File: src/rtl/hazard_pkg.sv
// rtl/hazard_pkg.sv - shared types and encodings for the pipeline hazard controller
package hazard_pkg;

  typedef enum logic [1:0] {
    IDLE = 2'd0,
    WAIT = 2'd1,
    TRAP = 2'd2
  } state_t;

  localparam logic [1:0] RESULT_ALU = 2'b00;
  localparam logic [1:0] RESULT_MEM = 2'b01;
  localparam logic [1:0] RESULT_PC4 = 2'b10;

  localparam int DEFAULT_TIMEOUT = 64;

endpackage

File: src/rtl/pipeline_hazard_ctrl_if.sv
// rtl/pipeline_hazard_ctrl_if.sv - data-memory request/ready handshake
interface pipeline_hazard_ctrl_if;

  logic mem_req;
  logic mem_we;
  logic mem_ready;

  modport master (output mem_req, output mem_we, input mem_ready);
  modport slave  (input mem_req, input mem_we, output mem_ready);

endinterface

File: src/rtl/mem_wait_fsm.sv
// rtl/mem_wait_fsm.sv - data-memory request FSM with wait-timeout trap
module mem_wait_fsm
  import hazard_pkg::*;
#(
  parameter int TIMEOUT = DEFAULT_TIMEOUT
) (
  input  logic clk,
  input  logic rst,
  input  logic mem_op,
  input  logic mem_ready,
  output logic mem_req,
  output logic mem_stall,
  output logic mem_err
);

  localparam logic [7:0] LAST = 8'(TIMEOUT - 1);

  state_t     state, state_next;
  logic [7:0] wait_cnt, wait_cnt_next;

  always_ff @(posedge clk) begin
    if (rst) begin
      state    <= IDLE;
      wait_cnt <= 8'd0;
    end else begin
      state    <= state_next;
      wait_cnt <= wait_cnt_next;
    end
  end

  always_comb begin
    state_next    = state;
    wait_cnt_next = wait_cnt;
    mem_req       = 1'b0;
    mem_stall     = 1'b0;
    mem_err       = 1'b0;
    if (!rst) begin
      case (state)
        IDLE: begin
          mem_req = mem_op;
          if (mem_op && !mem_ready) begin
            mem_stall     = 1'b1;
            state_next    = WAIT;
            // the unready IDLE cycle is the first one toward the timeout
            wait_cnt_next = 8'd1;
          end
        end
        WAIT: begin
          mem_req = 1'b1;
          if (mem_ready) begin
            state_next    = IDLE;
            wait_cnt_next = 8'd0;
          end else begin
            mem_stall = 1'b1;
            if (wait_cnt == LAST) state_next = TRAP;
            else                  wait_cnt_next = wait_cnt + 8'd1;
          end
        end
        TRAP: begin
          mem_stall = 1'b1;
          mem_err   = 1'b1;
        end
        default: state_next = IDLE;
      endcase
    end
  end

endmodule

File: src/rtl/pipeline_hazard_ctrl.sv
// rtl/pipeline_hazard_ctrl.sv - stall/flush controller for the five-stage pipeline
module pipeline_hazard_ctrl
  import hazard_pkg::*;
#(
  parameter int DATA_WIDTH = 32,
  parameter int TIMEOUT    = DEFAULT_TIMEOUT
) (
  input  logic                  clk,
  input  logic                  rst,
  input  logic [4:0]            Rs1D,
  input  logic [4:0]            Rs2D,
  input  logic [4:0]            RdE,
  input  logic [1:0]            ResultSrcE,
  input  logic                  PCSrcE,
  input  logic                  MemReadM,
  input  logic                  MemWriteM,
  pipeline_hazard_ctrl_if.master mem,
  output logic                  StallF,
  output logic                  StallD,
  output logic                  StallE,
  output logic                  StallM,
  output logic                  FlushD,
  output logic                  FlushE,
  output logic                  FlushW,
  output logic                  mem_err,
  output logic [DATA_WIDTH-1:0] stall_cnt
);

  logic req;
  logic mem_stall;
  logic lw_stall;

  mem_wait_fsm #(.TIMEOUT(TIMEOUT)) u_fsm (
    .clk       (clk),
    .rst       (rst),
    .mem_op    (MemReadM | MemWriteM),
    .mem_ready (mem.mem_ready),
    .mem_req   (req),
    .mem_stall (mem_stall),
    .mem_err   (mem_err)
  );

  assign mem.mem_req = req;
  assign mem.mem_we  = req & MemWriteM;

  assign lw_stall = (ResultSrcE == RESULT_MEM) && (RdE != 5'd0) &&
                    ((RdE == Rs1D) || (RdE == Rs2D));

  always_comb begin
    StallF = 1'b0;
    StallD = 1'b0;
    StallE = 1'b0;
    StallM = 1'b0;
    FlushD = 1'b0;
    FlushE = 1'b0;
    FlushW = 1'b0;
    if (rst) begin
      FlushD = 1'b1;
      FlushE = 1'b1;
      FlushW = 1'b1;
    end else if (mem_stall) begin
      // freeze everything; D/E flushes wait until the memory releases
      StallF = 1'b1;
      StallD = 1'b1;
      StallE = 1'b1;
      StallM = 1'b1;
      FlushW = 1'b1;
    end else begin
      StallF = lw_stall;
      StallD = lw_stall;
      FlushD = PCSrcE;
      FlushE = PCSrcE | lw_stall;
    end
  end

  always_ff @(posedge clk) begin
    if (rst)
      stall_cnt <= '0;
    else if (StallF && (stall_cnt != '1))
      stall_cnt <= stall_cnt + DATA_WIDTH'(1);
  end

endmodule

File: src/flat_wrapper.sv
// flat-port wrapper written by rule: the top's interface ports become plain ports
module pipeline_hazard_ctrl_flat import hazard_pkg::*;
#(
  parameter int DATA_WIDTH = 32,
  parameter int TIMEOUT    = DEFAULT_TIMEOUT
)
  (clk, rst, Rs1D, Rs2D, RdE, ResultSrcE, PCSrcE, MemReadM, MemWriteM, StallF, StallD, StallE, StallM, FlushD, FlushE, FlushW, mem_err, stall_cnt, mem_mem_req, mem_mem_we, mem_mem_ready);
  pipeline_hazard_ctrl_if mem_i ();
  input  logic clk;
  input  logic rst;
  input  logic [4:0] Rs1D;
  input  logic [4:0] Rs2D;
  input  logic [4:0] RdE;
  input  logic [1:0] ResultSrcE;
  input  logic PCSrcE;
  input  logic MemReadM;
  input  logic MemWriteM;
  output logic StallF;
  output logic StallD;
  output logic StallE;
  output logic StallM;
  output logic FlushD;
  output logic FlushE;
  output logic FlushW;
  output logic mem_err;
  output logic [DATA_WIDTH-1:0] stall_cnt;
  output wire logic [$bits(mem_i.mem_req)-1:0] mem_mem_req;
  output wire logic [$bits(mem_i.mem_we)-1:0] mem_mem_we;
  input wire logic [$bits(mem_i.mem_ready)-1:0] mem_mem_ready;
  assign mem_mem_req = mem_i.mem_req;
  assign mem_mem_we = mem_i.mem_we;
  assign mem_i.mem_ready = mem_mem_ready;
  pipeline_hazard_ctrl #(.DATA_WIDTH(DATA_WIDTH), .TIMEOUT(TIMEOUT)) u_core (.clk(clk), .rst(rst), .Rs1D(Rs1D), .Rs2D(Rs2D), .RdE(RdE), .ResultSrcE(ResultSrcE), .PCSrcE(PCSrcE), .MemReadM(MemReadM), .MemWriteM(MemWriteM), .mem(mem_i), .StallF(StallF), .StallD(StallD), .StallE(StallE), .StallM(StallM), .FlushD(FlushD), .FlushE(FlushE), .FlushW(FlushW), .mem_err(mem_err), .stall_cnt(stall_cnt));
endmodule
File: config.mk
export PLATFORM = asap7
export DESIGN_NAME = pipeline_hazard_ctrl_flat
export DESIGN_NICKNAME = d
export VERILOG_FILES = /design/src/rtl/hazard_pkg.sv /design/src/rtl/pipeline_hazard_ctrl_if.sv /design/src/rtl/mem_wait_fsm.sv /design/src/rtl/pipeline_hazard_ctrl.sv /design/src/flat_wrapper.sv
export SDC_FILE = /design/constraint.sdc
export NUM_CORES = 1
export LEC_CHECK = 0
export ABC_AREA = 0
export ABC_CLOCK_PERIOD_IN_PS = 645
export BUFFER_PORTS_ARGS = -buffer_cell BUFx2_ASAP7_75t_R
export CAP_MARGIN = 30
export CORE_ASPECT_RATIO = 0.7
export CORE_MARGIN = 3
export CORE_UTILIZATION = 50
export CORNER = TC
export DETAILED_ROUTE_END_ITERATION = 16
export PLACE_DENSITY = 0.75
export RECOVER_POWER = 100
export SYNTH_ARGS = -nofsm -noshare
export SYNTH_HDL_FRONTEND = slang
export SYNTH_HIERARCHICAL = 1
export SYNTH_MINIMUM_KEEP_SIZE = 0
export SYNTH_SLANG_ARGS = --single-unit
File: constraint.sdc
# times in ps, capacitances in fF
create_clock -name clk -period 645 [get_ports clk]
set_input_delay 0 -clock clk [delete_from_list [all_inputs] [get_ports clk]]
set_output_delay 0 -clock clk [all_outputs]
set_load 2 [all_outputs]
Word level (Yosys, flattened, before mapping). Index checks and enable logic that the tools add are counted.

Flip-flop bits (word level): 42. Output and inout port bits: 42.

Reductions and logical operators: 11. Bitwise gates (word level): 4. Add/sub/neg operators: 2. Muxes and demuxes: 25. Eq/ne operators: 10.

Operators with widths (count): 32-bit by 1-bit adder with 32-bit output, second input constant (1); 32-bit != test, second input constant (1); 8-bit 2-to-1 mux (3); 8-bit case mux with 2 select lines (1); 1-bit 2-to-1 mux (15); 5-bit equality test (2); 8-bit by 1-bit adder with 8-bit output, second input constant (1); 8-bit by 6-bit equality test with 1-bit output, second input constant (1); 2-bit 2-to-1 mux (3); 3-bit != test, second input constant (2); 2-bit case mux with 3 select lines (1); 3-bit AND reduction (2); 5-bit nonzero test (1); 2-bit by 1-bit equality test with 1-bit output, second input constant (2); 1-bit logical AND (4); 1-bit case mux with 3 select lines (1); 2-bit equality test, second input constant (1); 2-bit logical NOT (1); 2-bit != test, second input constant (1); 1-bit bitwise OR (2); 1-bit case mux with 2 select lines (1); 2-bit nonzero test (1); 1-bit AND (1); 1-bit logical NOT (1); other kinds (2) (2).

Depth between registers and ports, before layout. Gate-level depths: netlist of run 1.

Word-level depth: 8. Mapped depth: 11.

By module. The synthesis of run 1 kept the hierarchy.

Modules (own cells, without submodules): pipeline_hazard_ctrl (sequential area each 9.331 um2, cells an instance 226, instances 1, area each 28.504 um2); mem_wait_fsm (sequential area each 2.916 um2, cells an instance 74, instances 1, area each 8.879 um2).

Worst setup path after synthesis of run 1. Ideal clock, no wire load.

Kind: register to register. Start: register u_core.stall_cnt[3]. End: register u_core.stall_cnt[20]. Buffers on the path: 1. Slack: 291.0 ps. Cell stages (with the launch flop): 8. Setup time: 21.3 ps. Data required time: 623.7 ps. Period minus slack after synthesis: 354.0 ps. Arrival time: 332.7 ps. Cell sequence: DFFHQNx1 -> OR5x1 -> OR4x2 -> NOR3x2 -> AOI221x1 -> BUFx6f -> AO21x1 -> OAI22x1.

Longest elaborated chain between the ends: 2.

Ends and longest elaborated chain: start, declared (RTL line pipeline_hazard_ctrl.sv:26) `output logic [DATA_WIDTH-1:0] stall_cnt`; start signal, assigned (RTL line pipeline_hazard_ctrl.sv:80) `stall_cnt <= stall_cnt + DATA_WIDTH'(1);`; parallel branches: the longest is 2 deep, another holds 32-bit by 1-bit adder with 32-bit output.

Several ways; the timed one is not identified. A chain may end at the register's enable or synchronous reset.

Worst setup path after layout of run 1.
Start: register u_core.stall_cnt[3]. End: register u_core.stall_cnt[14].

The elaborated chain is that of the path after synthesis.

==> results.py, run 1 <==
metrics = {
    "power_and_ir_drop": {
        "vdd_ir_drop_max_mv": 1.16,
        "total_power_mw": 0.134,
        "pwr_density_cell_nw_per_um2": 3130,
        "p_leak_nw": 37.8,
    },
    "route": {
        "wl_m3_um": 312,
        "detail_route.first_pass.iterations": 3,
        "dr_wl_m4_um": 188,
        "via_per_inst": 7.10,
        "drt_iter0_drc": 64,
        "m2_length_um": 322,
        "route.detailed.drc": 0,
        "postRouteAntennaNets": 0,
        "dr_total_vias": 2888,
        "routed_wl_um": 848,
        "wl_per_cell_um": 2.08,
    },
    "critical_path": {
        "path_class": "flop to flop",
        "worstPathRequired_ps": 688,
        "start_kind": "flop",
        "arrival_ps": 517,
        "r2r_cells": 6,
        "end_kind": "flop",
        "critical_path.max_fanout": 29,
        "timing.rr.start": "u_core/stall_cnt[3]",
        "rrSetupSlack_ps": 171,
        "worstReg2RegEnd": "u_core/stall_cnt[14]",
    },
    "synthesis": {
        "synth-main-ff-cell": "DFFHQNx1",
        "synthCells": 300,
        "syn_area_um2": 37.4,
        "synth_nets": 323,
        "synth_compound_area_share_pct": 23.8,
        "async_flop_share_pct": 0,
        "synth-seq-area-share_pct": 32.8,
        "synth-simple-area-share_pct": 27.9,
        "ys_warn_count": 34,
        "syn-mean-instance-area_um2": 0.125,
        "synth.distinct_cells": 32,
        "ys_seq_elements": 42,
        "synthXorXnorAreaFrac_pct": 6.01,
        "synthAdderAreaFrac_pct": 0,
        "synth_comb_area_leader": "simple AND/OR/NAND/NOR gates",
    },
    "clock_tree": {
        "cts.sinks": 42,
        "clk_path_buf_depth": 2,
        "cts_setup_buffers": 0,
        "cts_max_level": 2,
        "cts-root-buf": "BUFx2",
        "cts_tree": "done",
        "cts_hold_buffers": 2,
        "path_clk_slew_ps": 40,
        "numCtsBuffers": 5,
        "postCtsResizedCells": 0,
        "insertion_delay_ps": 55,
    },
    "sta": {
        "slew_headroom_pct": 29.3,
        "setup_viol": 0,
        "tightest_slew_ps": 226,
        "fin_tns_setup_ps": 0,
        "fin_crit_sh_pct": 73.5,
        "fin_hold_ws_ps": 6.65,
        "period_needed_ps": 474,
        "hold_violations": 0,
        "slew_violations": 0,
        "fin_skew_ps": 6.70,
        "fmax_mhz": 2110,
        "rsz0062_at_grt": "false",
    },
    "worst_hold_path": {
        "min_from": "rst",
        "hp-class": "primary input to flop",
        "min_path_cells": 3,
        "hold_end": "u_core/u_fsm/wait_cnt[6]",
    },
    "layout": {
        "drive_gt1_share_pct": 37.3,
        "n_antenna_cell": 0,
        "stdcell_count": 407,
        "n_fill_cell": 386,
        "nNetsFinal": 379,
        "area_delta_synth_final_pct": 14.2,
    },
    "die": {
        "start_util_pct": 54.0,
        "die_height_um": 13.2,
        "die_x_um": 16.3,
        "ios": 65,
        "floorplan.core_area_um2": 69.3,
        "fp.dieArea_um2": 216,
        "row_count": 25,
    },
    "placed_design": {
        "hpwl_um": 676,
        "gp_congestion": 0.555,
        "portBuffers": 64,
        "dpl.cell_count": 397,
    },
    "grt": {
        "grt.overflow.total": 0,
        "grt_pass1_wl_mm": 1.30,
        "grt_pass1_vias": 2513,
        "track_usage_pct": 4.61,
        "grt_max_degree": 30,
    },
    "status": {
        "status": "finished clean",
    },
    "job": {
        "cap_violations": 0,
    },
}
critical path, stage by stage (launching register included):
cell,delay (ps)
DFFHQNx1,70
OR5x1,66
OR4x1,82
NOR3x2,27
AO221x1,124
OR5x1,62
AND3x1,26
metal layers:
layer	vias to the layer above	share of wire, %	track usage (%)
M6	0	0	0
M4	32	22	4.93
M1	1154	-	-
M2	1483	38	10.2
M5	0	2.8	0.858
M7	-	0	0
M3	219	37	6.90
cells in the mapped netlist, types with 5 or more instances:
master    count  area share, %
BUFx2        11            2.1
AOI21x1      11            3.4
INVx1        47            5.5
NOR2x1        9            2.1
AND3x1       15            3.5
XNOR2x2      14            6.0
OR4x1        16            4.4
OR2x2        14            3.3
AND2x2       13            3.0
OAI21x1      10            3.1
NAND2x1       6            1.4
OA211x2       7            2.2
OR5x1         5            1.6
OR3x1        22            5.1
AO21x1       19            4.4
DFFHQNx1     42             33
metrics by stage:
step	area (um^2)	utilization [%]	worst slack [ps]
floorplan	37.4	-	291
global placement	42.0	60.7	189
detailed placement	42.0	60.7	185
CTS	42.7	61.7	188
global route	42.7	61.6	152
finish	42.7	61.6	171
final cells by class:
class	count	area (um^2)	share of cell area [%]
flip-flops and latches	42	12.2	28.7
clock inverters	1	0.0729	0.171
multi-input cells	194	21.5	50.4
inverters	47	2.06	4.82
clock buffers	7	0.510	1.20
well taps	50	1.46	3.42
repair buffers	66	4.81	11.3
kinds of logic after synthesis:
group                  Yosys count
AND/OR/NAND/NOR                109
flip-flops                      42
buffers and inverters           64
XOR/XNOR                        14
AO/OA/AOI/OAI                   71
report_power, final:
| part | switching [mW] | internal (mW) |
|---|---|---|
| combinational | 0.00972 | 0.00904 |
| sequential | 0.00112 | 0.0772 |
| clock | 0.0251 | 0.0116 |
| total | 0.0359 | 0.0978 |
registers in the layout, indices dropped and copies added, names as in the netlist:
register               count
u_core/stall_cnt          32
u_core/u_fsm/wait_cnt      8
u_core/u_fsm/state         2
cells in the final DEF (no fill, tap or decap), drive strengths merged, types with 2 or more instances in the layout:
cell    count
BUF        73
INV        48
DFFHQN     42
OR3        22
AO21       19
OR4        19
AND3       15
XNOR2      14
OR2        14
AND2       14
AOI21      11
OAI21      10
NOR2        9
OA211       7
NAND2       6
OR5         5
AOI221      4
AO221       4
AOI211      4
OA21        4
AND5        3
AO31        3
OAI22       2
NOR3        2
worst max path at each step:
stage,start,endpoint,slack [ps],depth (start not counted)
finish,u_core/stall_cnt[3],u_core/stall_cnt[14],171,6
global route,u_core/stall_cnt[0],u_core/stall_cnt[14],152,6
CTS,u_core/stall_cnt[3],u_core/stall_cnt[14],188,6
detailed placement,rst,u_core/stall_cnt[14],185,8
global placement,rst,u_core/stall_cnt[14],189,8
floorplan,u_core/stall_cnt[3],u_core/stall_cnt[20],291,7
(Power assumes the default switching activity.)
==> run 2, diff against run 1 <==
- ABC_CLOCK_PERIOD_IN_PS: 645 -> 435
- PLACE_DENSITY: 0.75 -> 0.78
- clock period: 645 -> 435 ps (I/O delays scaled with it)
==> run 2 against run 1 <==
  * Flip-flop and latch count unchanged
  * Non-clock buffer count is 7 higher
  * Core utilization increased by 1.2 points
  * Clock-buffer cell count grew 1
  * Largest cell class unchanged
  * Global-route usage is 0.13 points higher
  * Sequential power grew 48%
  * Via count increased by 0.14%
  * Combinational power up 55%
  * Maximum frequency grew 17%
  * Critical path depth up 2
  * Total power increased by 58%
  * Register-to-register slack got worse by 140 ps
==> results.py, run 2 (synthesis results as in run 1) <==
metrics = {
    "power_and_ir_drop": {
        "p_leak_nw": 39.2,
        "seqPwrFrac_pct": 55.0,
        "switching_share_pct": 25.7,
        "power_frac_comb_pct": 13.9,
        "vdd_ir_drop_max_mv": 2.11,
        "switching_power_mw": 0.0543,
        "pwr_density_cell_nw_per_um2": 4850,
        "p_int_mw": 0.157,
        "p_clk_share_pct": 31.1,
    },
    "grt": {
        "grt_max_degree": 22,
        "grt_pass1_wl_mm": 1.34,
        "grt_pass1_vias": 2638,
        "grt.overflow.total": 0,
        "track_usage_pct": 4.74,
    },
    "route": {
        "wl_m3_um": 350,
        "via_per_inst": 6.99,
        "wl_per_cell_um": 2.09,
        "dr_wl_m4_um": 174,
        "m2_length_um": 314,
        "postRouteAntennaNets": 0,
        "detail_route.first_pass.iterations": 4,
        "routed_wl_um": 867,
        "route.detailed.drc": 0,
        "dr_total_vias": 2892,
        "drt_iter0_drc": 37,
    },
    "sta": {
        "fmax_mhz": 2480,
        "slew_violations": 0,
        "rsz0062_at_grt": "false",
        "slew_headroom_pct": 59.0,
        "setup_viol": 0,
        "tightest_slew_ps": 131,
        "fin_skew_ps": 6.41,
        "fin_tns_setup_ps": 0,
        "hold_violations": 0,
        "fin_crit_sh_pct": 92.7,
        "period_needed_ps": 403,
    },
    "critical_path": {
        "critical_path.max_fanout": 13,
        "path_depth": 8,
        "slowest_delay_ps": 84,
        "path_class": "flop to flop",
        "critPathBufInv": 2,
        "end_kind": "flop",
        "crit_chain": "OR5x1 > OR4x1 > NOR3x2 > AO221x1 > BUFx6f > BUFx3 > OAI21x1 > OA211x2",
        "r2r_cells": 8,
        "arrival_ps": 463,
        "worstPathRequired_ps": 495,
        "crit_slowest_cell": "OR4x1",
        "start_kind": "flop",
        "path_delay_family": "simple AND/OR/NAND/NOR gates",
    },
    "layout": {
        "top_regs": "u_core/stall_cnt: 32 flops, u_core/u_fsm/wait_cnt: 8 flops, u_core/u_fsm/state: 2 flops",
        "seqCellArea_um2": 12.2,
        "final_common_cell": "BUFx2",
        "drive_gt1_share_pct": 38.5,
        "design_area_um2": 43.5,
        "n_antenna_cell": 0,
        "nNetsFinal": 386,
        "top_register": "u_core/stall_cnt",
        "most-common-layout-cells": "BUFx2, INVx1, DFFHQNx1",
        "area_delta_synth_final_pct": 16.4,
        "multi_input_area_um2": 21.5,
        "largest_reg_flops": 32,
        "n_fill_cell": 384,
    },
    "clock_tree": {
        "cts.sinks": 42,
        "cts_hold_buffers": 3,
        "cts_setup_buffers": 0,
        "postCtsResizedCells": 0,
        "insertion_delay_ps": 56,
        "path_clk_slew_ps": 41,
        "cts_tree": "done",
        "clk_path_buf_depth": 2,
        "cts-root-buf": "BUFx2",
        "cts_max_level": 2,
        "numCtsBuffers": 5,
    },
    "job": {
        "cap_violations": 0,
    },
    "die": {
        "row_count": 25,
        "die_height_um": 13.2,
        "ios": 65,
        "start_util_pct": 54.0,
        "fp.dieArea_um2": 216,
        "floorplan.core_area_um2": 69.3,
        "die_x_um": 16.3,
    },
    "placed_design": {
        "post_dp_cell_area_um2": 42.6,
        "hpwl_um": 703,
        "gp_congestion": 0.550,
        "portBuffers": 64,
    },
    "worst_hold_path": {
        "min_path_cells": 4,
        "hp-class": "primary input to flop",
    },
    "status": {
        "status": "finished clean",
    },
}
-- run 2: changes by cell type in the layout (fill, tap and decap cells not counted), sizes merged --
cell,delta
BUF,+8
INV,-1
-- run 2: power groups by stage --
| stage | Sequential [mW] | Combinational, mW | Clock, mW |
|---|---|---|---|
| finish | 0.116 | 0.0292 | 0.0657 |
| global route | 0.116 | 0.0306 | 0.0691 |
| CTS | 0.116 | 0.0296 | 0.0657 |
| detailed placement | 0.121 | 0.0291 | 0 |
| global placement | 0.121 | 0.0290 | 0 |
| floorplan | 0.121 | 0.0236 | 0 |
-- run 2: stage by stage --
step	instances	setup slack [ps]	total power, mW	hold slack [ps]	util (%)
final	414	31.6	0.211	6.87	62.8
after global routing	414	20.3	0.216	7.10	62.8
after CTS	414	49.9	0.211	5.87	62.9
after detailed placement	403	50.9	0.150	46.1	61.5
after global placement	403	57.4	0.150	45.7	61.5
after floorplan	300	81.0	0.144	18.5	-
-- run 2: worst paths after layout --
path | from | to | slack [ps]
setup / recovery | u_core/stall_cnt[0] | u_core/stall_cnt[5] | 32
hold / removal | rst | u_core/stall_cnt[13] | 7
setup reg to reg | u_core/stall_cnt[0] | u_core/stall_cnt[5] | 32
hold reg to reg | u_core/stall_cnt[31] | u_core/stall_cnt[31] | 54
-- run 2: layer usage --
layer | global-route usage, % | share of wire, %
M7 | 0 | 0
M2 | 10.1 | 36
M4 | 4.53 | 20
M5 | 1.35 | 3.1
M3 | 7.58 | 40
M6 | 0 | 0
-- run 2: worst register-to-register path, delay by kind of cell (launching register included) --
kind | cells | stage delay (ps)
AO/OA/AOI/OAI | 3 | 95
AND/OR/NAND/NOR | 3 | 179
flip-flops | 1 | 73
buffers and inverters | 2 | 61
-- run 2: area by class of cell --
class,instances,area share (%)
inverters,47,4.73
multi-input cells,194,49.5
clock buffers,8,1.74
well taps,50,3.35
flip-flops and latches,42,28.2
repair buffers,73,12.5
==> run 3, diff against run 2 <==
- ABC_AREA: 0 -> 1
- PLACE_DENSITY: 0.78 -> 0.76
==> run 3 against run 2 <==
  * Clock power grew 49%
  * First-iteration DRC count shrank 46%
  * Maximum frequency shrank 0.20%
  * Critical path type is now flop to primary output
  * Largest power group unchanged
  * Highest routed layer unchanged
==> results.py, run 3 <==
metrics = {
    "status": {
        "status": "finished clean",
    },
    "route": {
        "m2_length_um": 426,
        "route.detailed.drc": 0,
        "wl_per_cell_um": 1.94,
        "dr_total_vias": 3279,
        "detail_route.first_pass.iterations": 4,
        "drt_iter0_drc": 20,
        "postRouteAntennaNets": 0,
        "dr_wl_m4_um": 178,
        "routed_wl_mm": 1.02,
        "via_per_inst": 6.27,
        "wl_m3_um": 377,
    },
    "synthesis": {
        "syn-mean-instance-area_um2": 0.122,
        "synth-seq-area-share_pct": 25.3,
        "ys_warn_count": 34,
        "synthCells": 397,
        "synth.distinct_cells": 28,
        "async_flop_share_pct": 0,
        "ys_seq_elements": 42,
        "yosysMostFrequentCell": "NAND2x1",
        "yosysTopAreaCell": "DFFHQNx1",
        "synth-main-ff-cell": "DFFHQNx1",
        "synth_area_leaders": "DFFHQNx1, NAND2x1, XOR2x2",
        "syn_area_um2": 48.3,
        "ys_top_cells_by_count": "NAND2x1, INVx1, DFFHQNx1, NOR2x1, AOI21x1",
        "synth_nets": 420,
        "synth_top_area_share_pct": 25.3,
    },
    "power_and_ir_drop": {
        "total_power_mw": 0.258,
        "seqPwrFrac_pct": 45.6,
        "vdd_ir_drop_max_mv": 2.00,
        "p_int_mw": 0.191,
        "switching_share_pct": 26.0,
        "power_frac_comb_pct": 16.5,
        "p_leak_nw": 49.5,
        "p_clk_share_pct": 37.8,
        "switching_power_mw": 0.0671,
        "pwr_density_cell_nw_per_um2": 4720,
    },
    "sta": {
        "hold_violations": 0,
        "fin_ws_ps": 30.8,
        "period_needed_ps": 404,
        "tightest_slew_ps": 151,
        "rsz0062_at_grt": "false",
        "fin_skew_ps": 4.23,
        "fin_tns_setup_ps": 0,
        "fmax_mhz": 2470,
        "slew_violations": 0,
        "slew_headroom_pct": 52.7,
        "setup_viol": 0,
        "fin_crit_sh_pct": 92.9,
    },
    "critical_path": {
        "timing.rr.start": "u_core/stall_cnt[0]",
        "arrival_ps": 404,
        "critical_path.max_fanout": 28,
        "worstPathRequired_ps": 435,
        "start_kind": "flop",
        "slowest_delay_ps": 81,
        "worstReg2RegEnd": "u_core/stall_cnt[3]",
        "path_class": "flop to primary output",
        "end_kind": "primary output",
        "rrSetupSlack_ps": 38,
        "crit_chain": "NAND2x1 > AO21x1 > AND3x1 > INVx1 > NOR2x1 > AOI21x1 > BUFx4 > INVx2 > BUFx2",
        "crit_slowest_cell": "DFFHQNx1",
        "r2r_cells": 8,
    },
    "layout": {
        "n_fill_cell": 499,
        "top_regs": "u_core/stall_cnt: 32 flops, u_core/u_fsm/wait_cnt: 8 flops, u_core/u_fsm/state: 2 flops",
        "stdcell_count": 523,
        "most-common-layout-cells": "BUFx2, NAND2x1, INVx1",
        "top_register": "u_core/stall_cnt",
        "seqCellArea_um2": 12.3,
        "area_delta_synth_final_pct": 13.4,
        "multi_input_area_um2": 31.5,
        "drive_gt1_share_pct": 33.8,
        "largest_reg_flops": 32,
        "nNetsFinal": 487,
        "n_antenna_cell": 0,
        "final_common_cell": "BUFx2",
    },
    "die": {
        "ios": 65,
        "row_count": 29,
        "die_height_um": 14.2,
        "floorplan.core_area_um2": 91.8,
        "die_x_um": 17.8,
        "fp.dieArea_um2": 253,
        "start_util_pct": 52.7,
    },
    "worst_hold_path": {
        "min_path_cells": 6,
        "min_from": "mem_mem_ready",
        "hp-class": "primary input to flop",
        "hold_end": "u_core/u_fsm/wait_cnt[0]",
    },
    "clock_tree": {
        "cts-root-buf": "BUFx4",
        "cts_tree": "done",
        "cts.sinks": 42,
        "insertion_delay_ps": 58,
        "cts_max_level": 2,
        "cts_setup_buffers": 0,
        "path_clk_slew_ps": 24,
        "numCtsBuffers": 5,
        "clk_path_buf_depth": 2,
    },
    "grt": {
        "grt_pass1_wl_mm": 1.59,
        "grt_max_degree": 29,
        "grt_pass1_vias": 3073,
        "track_usage_pct": 4.95,
        "grt.overflow.total": 0,
    },
    "placed_design": {
        "hpwl_um": 821,
        "dpl.cell_count": 510,
        "gp_congestion": 0.538,
        "dp_slack_ps": 63.3,
        "portBuffers": 64,
    },
    "job": {
        "cap_violations": 0,
    },
}
run 3: changes by cell type after synthesis, moves of 20 or more:
cell,before,now
OAI21x1,10,37
NAND2x1,6,60
AOI21x1,11,39
OR3x1,22,2
NOR2x1,9,41
XOR2x2,0,32
run 3: stage by stage:
step	utilization, %	cell area, um^2	hold slack [ps]
after global placement	58.5	53.7	51.1
final	59.7	54.8	16.5
after CTS	60.3	55.3	3.68
after global routing	59.7	54.8	16.9
after detailed placement	58.5	53.7	51.1
after floorplan	-	48.3	18.5
run 3: layer usage:
metal | vias to the layer above | GRT usage, % | share of wire [%]
M7 | - | 0 | 0
M1 | 1372 | - | -
M5 | 0 | 1.27 | 3.3
M3 | 145 | 7.71 | 37
M6 | 0 | 0 | 0
M2 | 1731 | 10.9 | 42
M4 | 31 | 4.50 | 18
run 3: logic make-up (layout without fill, tap and decap cells):
kind of cell | count (synthesis) | count (layout) | synth area share (%)
AND/OR/NAND/NOR | 161 | 161 | 33.9
XOR/XNOR | 34 | 34 | 11.3
AO/OA/AOI/OAI | 90 | 90 | 21.0
buffers and inverters | 70 | 138 | 8.48
flip-flops | 42 | 42 | 25.3
run 3: power by group through the flow:
stage / registers, mW / logic [mW] / clock network (mW)
3_5_place_dp: 0.123 / 0.0429 / 0
2_1_floorplan: 0.123 / 0.0342 / 0
3_3_place_gp: 0.123 / 0.0426 / 0
6_report: 0.118 / 0.0427 / 0.0978
4_1_cts: 0.118 / 0.0438 / 0.0990
5_1_grt: 0.118 / 0.0448 / 0.103
run 3: how the worst max path moves through the flow:
stage | slack, ps | to | startpoint
6_report | 31 | StallF | u_core/u_fsm/state[0]
5_1_grt | 13 | StallF | u_core/u_fsm/state[0]
4_1_cts | 14 | StallF | u_core/u_fsm/state[1]
3_5_place_dp | 63 | u_core/stall_cnt[27] | u_core/u_fsm/state[1]
3_3_place_gp | 75 | u_core/stall_cnt[27] | u_core/u_fsm/state[1]
2_1_floorplan | 122 | u_core/stall_cnt[25] | u_core/u_fsm/state[0]
run 3: final cells by class:
cell class,instances,share of cell area (%)
multi-input cells,285,57.5
repair buffers,75,10.1
flip-flops and latches,42,22.4
inverters,55,4.63
clock buffers,8,2.32
well taps,58,3.09
run 3: worst max-delay path: cells and delay by family, from the launching register on:
kind / cells / cell delay (ps)
compound gates: 2 / 58
buf+inv: 4 / 133
flops: 1 / 81
simple gates: 3 / 57
run 3: repair_timing:
item,CTS,global route
endpoints found under the setup margin,0,2
resized for setup,0,3
endpoints found under the hold margin,15,0
hold buffers,5,0
